<file path="config.mk">
export PLATFORM = asap7
export DESIGN_NAME = debug_controller
export DESIGN_NICKNAME = d
export VERILOG_FILES = /design/src/rtl/debug_controller.sv
export SDC_FILE = /design/constraint.sdc
export NUM_CORES = 1
export LEC_CHECK = 0
export BUFFER_PORTS_ARGS = -buffer_cell BUFx2_ASAP7_75t_R
export CORE_MARGIN = 1
export CORE_UTILIZATION = 61
export CORNER = TC
export CTS_CLUSTER_SIZE = 16
export DETAILED_ROUTE_END_ITERATION = 10
export PLACE_DENSITY = 0.88
export SLEW_MARGIN = 15
export SYNTH_ARGS = -nofsm -noshare
export SYNTH_HDL_FRONTEND = slang
export SYNTH_SLANG_ARGS = --single-unit
</file>
<file path="constraint.sdc">
# times in ps, capacitances in fF
create_clock -name i_clk -period 910 [get_ports i_clk]
set_input_delay 91 -clock i_clk [delete_from_list [all_inputs] [get_ports i_clk]]
set_output_delay 91 -clock i_clk [all_outputs]
set_load 0.5 [all_outputs]
</file>
<file path="src/rtl/debug_controller.sv">
// UART-driven run/step/dump sequencer for the 5-stage MIPS pipeline.
// Optional macro CYCLE_SAT_EN: cycle counter saturates instead of wrapping.
module debug_controller #(
    parameter int         CYCLE_W  = 32,
    parameter int         NUM_REGS = 32,
    parameter logic [7:0] CMD_RUN  = 8'h63,
    parameter logic [7:0] CMD_STEP = 8'h73,
    parameter logic [7:0] CMD_HALT = 8'h68,
    parameter logic [7:0] CMD_DUMP = 8'h64
) (
    input  logic        i_clk,
    input  logic        i_rst_n,
    input  logic [7:0]  i_rx_data,
    input  logic        i_rx_valid,
    input  logic        i_tx_busy,
    output logic [7:0]  o_tx_data,
    output logic        o_tx_start,
    input  logic        i_halt_in,
    input  logic [31:0] i_pc_in,
    output logic [4:0]  o_dbg_reg_addr,
    input  logic [31:0] i_dbg_reg_data,
    output logic        o_pipe_en,
    output logic        o_running,
    output logic [2:0]  o_state
);

    // Handshake: o_tx_start is a one-cycle pulse issued only when i_tx_busy=0;
    // o_tx_data stays put until the next load. i_rx_valid is a one-cycle strobe.
    typedef enum logic [2:0] {
        S_IDLE    = 3'd0,
        S_RUN     = 3'd1,
        S_STEP    = 3'd2,
        S_TX_LOAD = 3'd3,
        S_TX_WAIT = 3'd4
    } state_t;

    localparam int                 FRAME_LEN = 9 + 4 * NUM_REGS;
    localparam logic [7:0]         LAST_IDX  = 8'(FRAME_LEN - 1);
    localparam logic [CYCLE_W-1:0] CNT_MAX   = '1;

    state_t             r_state;
    logic               r_pipe_en;
    logic               r_running;
    logic               r_tx_start;
    logic [7:0]         r_tx_data;
    logic [4:0]         r_dbg_reg_addr;
    logic [CYCLE_W-1:0] r_cycle_cnt;
    logic [31:0]        r_pc_snap;
    logic [31:0]        r_cnt_snap;
    logic [7:0]         r_idx;
    logic [1:0]         r_guard;

    logic [CYCLE_W-1:0] w_cnt_next;
    logic [7:0]         w_idx_m1;
    logic [7:0]         w_next_idx;
    logic [7:0]         w_next_off;
    logic [31:0]        w_word;
    logic [7:0]         w_byte;

    // Every field after the header byte is a 32-bit word sent LSB first,
    // so the byte lane is simply (index-1) mod 4.
    always_comb begin
        w_idx_m1   = r_idx - 8'd1;
        w_next_idx = r_idx + 8'd1;
        w_next_off = w_next_idx - 8'd9;
        w_word     = i_dbg_reg_data;
        if (r_idx < 8'd5) begin
            w_word = r_pc_snap;
        end else if (r_idx < 8'd9) begin
            w_word = r_cnt_snap;
        end
        case (w_idx_m1[1:0])
            2'd0:    w_byte = w_word[7:0];
            2'd1:    w_byte = w_word[15:8];
            2'd2:    w_byte = w_word[23:16];
            default: w_byte = w_word[31:24];
        endcase
        if (r_idx == 8'd0) begin
            w_byte = 8'hA5;
        end
    end

`ifdef CYCLE_SAT_EN
    assign w_cnt_next = (r_cycle_cnt == CNT_MAX) ? r_cycle_cnt : r_cycle_cnt + 1'b1;
`else
    assign w_cnt_next = r_cycle_cnt + 1'b1;
`endif

    always_ff @(posedge i_clk or negedge i_rst_n) begin
        if (!i_rst_n) begin
            r_cycle_cnt <= '0;
        end else if (r_pipe_en) begin
            r_cycle_cnt <= w_cnt_next;
        end
    end

    always_ff @(posedge i_clk or negedge i_rst_n) begin
        if (!i_rst_n) begin
            r_state        <= S_IDLE;
            r_pipe_en      <= 1'b0;
            r_running      <= 1'b0;
            r_tx_start     <= 1'b0;
            r_tx_data      <= 8'h00;
            r_dbg_reg_addr <= 5'd0;
            r_pc_snap      <= 32'h0;
            r_cnt_snap     <= 32'h0;
            r_idx          <= 8'd0;
            r_guard        <= 2'd0;
        end else begin
            r_tx_start <= 1'b0;
            case (r_state)
                S_IDLE: begin
                    if (i_rx_valid) begin
                        if ((i_rx_data == CMD_RUN) && !i_halt_in) begin
                            r_state   <= S_RUN;
                            r_pipe_en <= 1'b1;
                            r_running <= 1'b1;
                        end else if ((i_rx_data == CMD_STEP) && !i_halt_in) begin
                            r_state   <= S_STEP;
                            r_pipe_en <= 1'b1;
                        end else if (i_rx_data == CMD_DUMP) begin
                            r_state        <= S_TX_LOAD;
                            r_pc_snap      <= i_pc_in;
                            r_cnt_snap     <= 32'(r_cycle_cnt);
                            r_idx          <= 8'd0;
                            r_dbg_reg_addr <= 5'd0;
                        end
                    end
                end
                S_RUN: begin
                    if ((i_rx_valid && (i_rx_data == CMD_HALT)) || i_halt_in) begin
                        r_state   <= S_IDLE;
                        r_pipe_en <= 1'b0;
                        r_running <= 1'b0;
                    end
                end
                S_STEP: begin
                    r_state   <= S_IDLE;
                    r_pipe_en <= 1'b0;
                end
                S_TX_LOAD: begin
                    if (!i_tx_busy) begin
                        r_tx_data  <= w_byte;
                        r_tx_start <= 1'b1;
                        r_guard    <= 2'd2;
                        r_state    <= S_TX_WAIT;
                    end
                end
                S_TX_WAIT: begin
                    // Busy is blind for the pulse cycle and the one after it.
                    if (r_guard != 2'd0) begin
                        r_guard <= r_guard - 2'd1;
                    end else if (!i_tx_busy) begin
                        if (r_idx == LAST_IDX) begin
                            r_state <= S_IDLE;
                        end else begin
                            r_idx   <= w_next_idx;
                            r_state <= S_TX_LOAD;
                            if (w_next_idx >= 8'd9) begin
                                r_dbg_reg_addr <= w_next_off[6:2];
                            end
                        end
                    end
                end
                default: begin
                    r_state <= S_IDLE;
                end
            endcase
        end
    end

    assign o_pipe_en      = r_pipe_en;
    assign o_running      = r_running;
    assign o_tx_start     = r_tx_start;
    assign o_tx_data      = r_tx_data;
    assign o_dbg_reg_addr = r_dbg_reg_addr;
    assign o_state        = r_state;

endmodule
</file>
==> impl_metrics.toml, run 1 <==
[worst_setup_path]
crit_path_end = "r_cycle_cnt[31]$_DFFE_PN0P_"
path_delay_family = "simple AND/OR/NAND/NOR gates"
crit_type = "register to register"
crit_start = "o_pipe_en$_DFFE_PN0P_"
rr_startpoint = "o_pipe_en$_DFFE_PN0P_"
critPathArrivalTime_ps = 530
crit_top_cell = "OR5x1"
r2r_cells = 6
worstPathRequired_ps = 975
rrSetupSlack_ps = 445
crit_fanout = 7
crit_chain = "OR5x1 -> OR5x1 -> OR4x1 -> OR4x1 -> OR5x1 -> XOR2x2"
worst-path-stages = 6
path_buf_inv = 0
cp_slowest_stage_delay_ps = 79
critPathSlowestCell = "OR5x1"
timing.rr.end = "r_cycle_cnt[31]$_DFFE_PN0P_"
end_kind = "register"
startpoint_type = "register"

[clock_network]
numCtsBuffers = 17
cts_tree = "built"
clk_latency_ps = 85
cts_root_buf = "BUFx4"
numClockSinks = 125
cts_htree_levels = 4
post-cts-setup-buffer-count = 0
cts_hold_buf = 0
cts_resized = 0
clkTransAtPathRegs_ps = 15
clockBufferDepth = 2

[global_route]
grt_usage_pct = 11.9
grt_pass1_wl_um = 3260
overflow = 0
grt_start_max_net_pins = 96
grt_pass1_vias = 6558

[routing]
wl_per_cell_um = 2.13
wl_m2_um = 665
vias = 7213
drt-total-wl_um = 2090
drt_iter0_markers = 223
drt-vias-per-instance = 7.35
route.m3.wl_um = 1070
dr.pass1.iters = 4
m4_length_um = 263
ant_nets = 0
top_layer_used = "M5"
drc = 0

[timing]
finClkSkew_ps = 5.46
rsz0062_at_grt = "no"
fmax_mhz = 2150
finalSetupViolCount = 0
tightest_slew_ps = 207
timing.hold.ws_ps = 23.3
hold_viol_final = 0
slew_headroom_pct = 35.5
fin_tns_setup_ps = 0
period_needed_ps = 465
period_share_pct = 51.1
slew_violations = 0

[cells_and_area]
drive_gt1_share_pct = 30.1
nNetsFinal = 952
areaGrowthSynthToFinish_pct = 18.6
layout_common_cells = "DFFASRHQNx1, TIEHIx1, BUFx2"
antenna-diode-count = 0

[status]
outcome = "finished, final reports clean"

[placement]
place_congestion = 0.589
port-buffer-count = 95
dpl.hpwl_um = 1580

[yosys]
synth-simple-area-share_pct = 21.0
yosys_warnings = 1
synth_comb_area_leader = "compound AO/OA/AOI/OAI gates"
synth_compound_area_share_pct = 22.5
synth_xor_area_share_pct = 4.19
synth_seq_cells = 125
synth.cell_area_sq_um = 99.6
yosysUniqueCellTypes = 32
yosys.area_share.adder_pct = 0
syn_inst = 667
synth-seq-area-share_pct = 47.6
synth.avg_cell_area_sq_um = 0.149

[power_and_ir_drop]
ir_drop_uv = 1790
power.leakage_nw = 93.4
power.density_mw_per_mm2 = 4360

[floorplan]
row_count = 47
die_x_um = 14.8
coreArea_sq_um = 162
start_util_pct = 61.6
die_h_um = 14.8
dieArea_sq_um = 218
ios = 96

[job]
drv_cap = 0

[worst_hold_path]
hold_path.class = "primary input to async pin"
-- report_power, final --
part,switching [mW],internal (mW),total (mW),leakage (nW)
clock network,0.0713,0.0991,0.170,7.30
logic,0.0745,0.0825,0.157,63.7
registers,0.0273,0.160,0.187,22.5
total,0.173,0.342,0.515,93.4
-- kinds of logic (layout without fill, tap and decap cells) --
family,Yosys count,count (layout)
xor gates and xnor gates,26,26
and+or+nand+nor,230,230
other,1,125
DFF,125,125
AOI/OAI and AO/OA,202,202
buffers and inverters,83,180
-- registers in the layout (all words and copies together), names as in the netlist --
name	cells
o_dbg_reg_addr	5
o_pipe_en	1
o_running	1
o_state	3
o_tx_data	8
o_tx_start	1
r_cnt_snap	32
r_cycle_cnt	32
r_guard	2
r_idx	8
r_pc_snap	32
-- cells in the mapped netlist --
master | n | area (sq um)
DFFASRHQNx1 | 125 | 47.4
AO21x1 | 78 | 6.82
NOR2x1 | 52 | 4.55
AND2x2 | 51 | 4.46
INVx1 | 48 | 2.10
AOI21x1 | 40 | 4.67
BUFx2 | 34 | 2.48
NAND2x1 | 30 | 2.62
OR3x1 | 27 | 2.36
OR2x2 | 26 | 2.27
XOR2x2 | 23 | 3.69
OAI21x1 | 21 | 2.45
AO221x1 | 15 | 2.19
AND3x1 | 14 | 1.22
OA211x2 | 12 | 1.40
OR4x1 | 12 | 1.22
OA21x2 | 10 | 1.02
AO22x1 | 9 | 1.18
OR5x1 | 6 | 0.700
AND4x1 | 5 | 0.510
AND5x1 | 4 | 0.467
AOI22x1 | 4 | 0.583
OA222x2 | 4 | 0.700
OA22x2 | 4 | 0.583
NOR3x1 | 3 | 0.481
XNOR2x2 | 3 | 0.481
AO32x1 | 2 | 0.233
AO211x2 | 1 | 0.233
AO31x2 | 1 | 0.233
BUFx3 | 1 | 0.0875
OAI22x1 | 1 | 0.146
TIEHIx1 | 1 | 0.0437
-- worst min-delay path by stage --
stage / from / end / depth (start not counted)
finish: i_rst_n / r_pc_snap[14]$_DFFE_PN0P_ / 1
CTS: i_pc_in[6] / r_pc_snap[6]$_DFFE_PN0P_ / 2
floorplan: r_cnt_snap[18]$_DFFE_PN0P_ / r_cnt_snap[18]$_DFFE_PN0P_ / 1
detailed placement: r_cnt_snap[10]$_DFFE_PN0P_ / r_cnt_snap[10]$_DFFE_PN0P_ / 1
global placement: r_cnt_snap[13]$_DFFE_PN0P_ / r_cnt_snap[13]$_DFFE_PN0P_ / 1
global route: i_pc_in[3] / r_pc_snap[3]$_DFFE_PN0P_ / 2
-- cell type report --
type,instances,area (sq um)
tap,94,2.74
clock inverter,11,0.991
tie,125,5.47
multi-input combinational,458,47.5
sequential,125,47.4
clock buffer,21,4.13
fill,779,43.6
timing repair buffer,100,7.79
inverter,48,2.10
-- per-stage QoR --
stage / instance area [sq um] / setup slack, ps / utilization [%] / power, mW / cells
after floorplan: 105 / 490 / - / 0.308 / 791
after global placement: 113 / 470 / 69.6 / 0.341 / 949
after detailed placement: 113 / 459 / 69.6 / 0.344 / 949
after CTS: 118 / 450 / 72.7 / 0.513 / 981
after global routing: 118 / 438 / 73.0 / 0.527 / 982
final: 118 / 445 / 73.0 / 0.515 / 982
-- layer usage --
layer	vias to the layer above	global-route usage (%)
M1	2607	-
M2	3902	27.0
M3	596	24.4
M4	108	3.16
M5	0	3.92
M6	0	0
M7	-	0
Power figures use the tool's default switching activity.
==> run 2: changes to the inputs <==
- ABC_AREA: default -> 1
- CORE_UTILIZATION: 61 -> 60
- PLACE_DENSITY: 0.88 -> 0.86
- clock period: 910 -> 490 ps (I/O delays scaled with it)
==> run 2 against run 1 <==
Clock-buffer cell count rose by 4. Largest cell class unchanged. Final cell count rose by 20%. Setup slack got worse by 360 ps. Die area rose by 13%. Sequential power rose by 96%. Global-route usage fell by 0.28 points. Final area rose by 14%. Power rose by 120%. Largest power group is now combinational cells. Clock skew barely moved. Highest routed layer unchanged. Register-to-register slack got worse by 360 ps.
==> impl_metrics.toml, run 2 <==
[status]
outcome = "finished, final reports clean"

[power_and_ir_drop]
ir_drop_uv = 3190
power.density_mw_per_mm2 = 8410
power.leakage_nw = 101

[yosys]
synthTopCellsByArea = "DFFASRHQNx1, OAI21x1, NAND2x1"
yosys.area.top_type = "DFFASRHQNx1"
yosysUniqueCellTypes = 32
synth-async-reset-ratio_pct = 100
synth_top_flop_cell = "DFFASRHQNx1"
synth_seq_cells = 125
synth.avg_cell_area_sq_um = 0.142
yosysTopAreaCellShare_pct = 42.2
yosysMostFrequentCell = "DFFASRHQNx1"
synth.cell_area_sq_um = 112
yosys_warnings = 1
synth_common_cells = "DFFASRHQNx1, NAND2x1, OAI21x1"
synth-seq-area-share_pct = 42.2
syn_inst = 793

[timing]
hold_viol_final = 0
fmax_mhz = 2480
period_needed_ps = 403
slew_violations = 0
finClkSkew_ps = 5.50
rsz0062_at_grt = "no"
slew_headroom_pct = 45.8
fin_tns_setup_ps = 0
finalSetupViolCount = 0
period_share_pct = 82.3
tightest_slew_ps = 173

[clock_network]
cts_resized = 0
clk_latency_ps = 85
numCtsBuffers = 17
numClockSinks = 125
cts_htree_levels = 4
clkTransAtPathRegs_ps = 14
cts_root_buf = "BUFx4"
clockBufferDepth = 2
cts_tree = "built"

[routing]
drc = 0
drt-vias-per-instance = 6.83
vias = 8013
wl_per_cell_um = 1.96
drt-total-wl_um = 2300
dr.pass1.iters = 4
drt_iter0_markers = 192
ant_nets = 0

[floorplan]
dieArea_sq_um = 246
row_count = 50
ios = 96
start_util_pct = 61.1
die_h_um = 15.7
coreArea_sq_um = 184
die_x_um = 15.7

[placement]
dpl_cell_area_sq_um = 125
port-buffer-count = 95
dpl.hpwl_um = 1740
place_congestion = 0.597

[worst_setup_path]
crit_type = "register to register"
crit_chain = "NAND2x2 -> NOR2x2 -> NAND2x2 -> INVx3 -> NAND2x1 -> NAND2x1 -> AOI21x1 -> NOR3x1 -> OAI21x1"
path_buf_inv = 1
worstPathRequired_ps = 552
rrSetupSlack_ps = 87
startpoint_type = "register"
end_kind = "register"
rr_startpoint = "r_idx[4]$_DFFE_PN0P_"
cp_slowest_stage_delay_ps = 86
crit_fanout = 17
critPathArrivalTime_ps = 466
r2r_cells = 9
timing.rr.end = "o_tx_data[4]$_DFFE_PN0P_"
critPathSlowestCell = "DFFASRHQNx1"
path_delay_family = "simple AND/OR/NAND/NOR gates"

[global_route]
overflow = 0
grt_start_max_net_pins = 89
grt_pass1_wl_um = 3630
grt_pass1_vias = 7189
grt_usage_pct = 11.6

[cells_and_area]
layout_common_cells = "BUFx2, DFFASRHQNx1, TIEHIx1"
mostFrequentLayoutCell = "BUFx2"
nNetsFinal = 1138
largest_registers = "r_cnt_snap: 32 flops, r_cycle_cnt: 32 flops, r_pc_snap: 32 flops"
multi_input_area_sq_um = 56.5
areaGrowthSynthToFinish_pct = 19.8
area.sequential_sq_um = 47.4
antenna-diode-count = 0
n_fill_cell = 883
drive_gt1_share_pct = 25.6
fin_area_sq_um = 135

[worst_hold_path]
hold_start = "i_pc_in[22]"
worstHoldPathCells = 4
hold_path.class = "primary input to register"
min_to = "r_pc_snap[22]$_DFFE_PN0P_"

[job]
drv_cap = 0
## run 2: cell count changes after synthesis, moves of 28 or more
cell / change
AND2x2: -28
OAI21x1: +88
NAND3x1: +29
NAND2x1: +79
INVx1: +57
AO21x1: -48
## run 2: timing repair
item,CTS,global route
endpoints found under the hold margin,71,20
setup buffers,0,0
hold buffers,37,20
## run 2: power by group
part	internal (mW)	switching (mW)
logic	0.177	0.260
clock network	0.202	0.126
registers	0.318	0.0492
## run 2: worst max path at each step
stage | from | endpoint | slack (ps) | cells after the start
2_1_floorplan | r_idx[2]$_DFFE_PN0P_ | o_dbg_reg_addr[0]$_DFFE_PN0P_ | 192 | 7
6_report | r_idx[4]$_DFFE_PN0P_ | o_tx_data[4]$_DFFE_PN0P_ | 87 | 9
4_1_cts | r_idx[4]$_DFFE_PN0P_ | o_tx_data[4]$_DFFE_PN0P_ | 94 | 9
5_1_grt | r_idx[4]$_DFFE_PN0P_ | o_tx_data[4]$_DFFE_PN0P_ | 73 | 9
3_5_place_dp | r_idx[4]$_DFFE_PN0P_ | o_tx_data[1]$_DFFE_PN0P_ | 96 | 9
3_3_place_gp | r_idx[4]$_DFFE_PN0P_ | o_tx_data[1]$_DFFE_PN0P_ | 102 | 9
## run 2: cell families (layout without fill, tap and decap cells)
logic type                count (synthesis)  after routing  synth area share, %
xor gates and xnor gates                 28             28                 4.00
buffers and inverters                   147            304                 7.44
DFF                                     125            125                 42.2
and+or+nand+nor                         273            273                 24.2
AOI/OAI and AO/OA                       219            219                 22.1
other                                     1            125               0.0389
## run 2: worst min-delay path: cells and delay by family
kind | cells | cell delay, ps
buffers and inverters | 2 | 33
AND/OR/NAND/NOR | 1 | 13
AO/OA/AOI/OAI | 1 | 9
## run 2: through the flow
stage	cells	power [mW]	setup WS (ps)	utilization (%)	hold WS (ps)
2_1_floorplan	917	0.732	192	-	27.8
3_3_place_gp	1085	0.794	102	68.1	56.9
3_5_place_dp	1085	0.799	95.9	68.1	56.5
4_1_cts	1154	1.13	94.2	72.4	0.104
5_1_grt	1174	1.17	73.0	73.2	0.167
6_report	1174	1.13	86.5	73.2	3.81
## run 2: layout make-up
class                      instances  area share [%]
clock inverter                     7           0.423
timing repair buffer             159            8.83
tie                              125            4.06
tap                              100            2.17
clock buffer                      25            3.50
multi-input combinational        520            42.0
inverter                         113            3.78
sequential                       125            35.2
## run 2: metal layers
metal	wire length, um	global-route usage (%)	up-vias	part of all wire, %
M1	-	-	2972	-
M4	259	3.53	75	11
M6	0	0	0	0
M5	77	3.13	0	3.4
M7	0	0	-	0
M3	1180	23.3	577	51
M2	778	27.0	4389	34
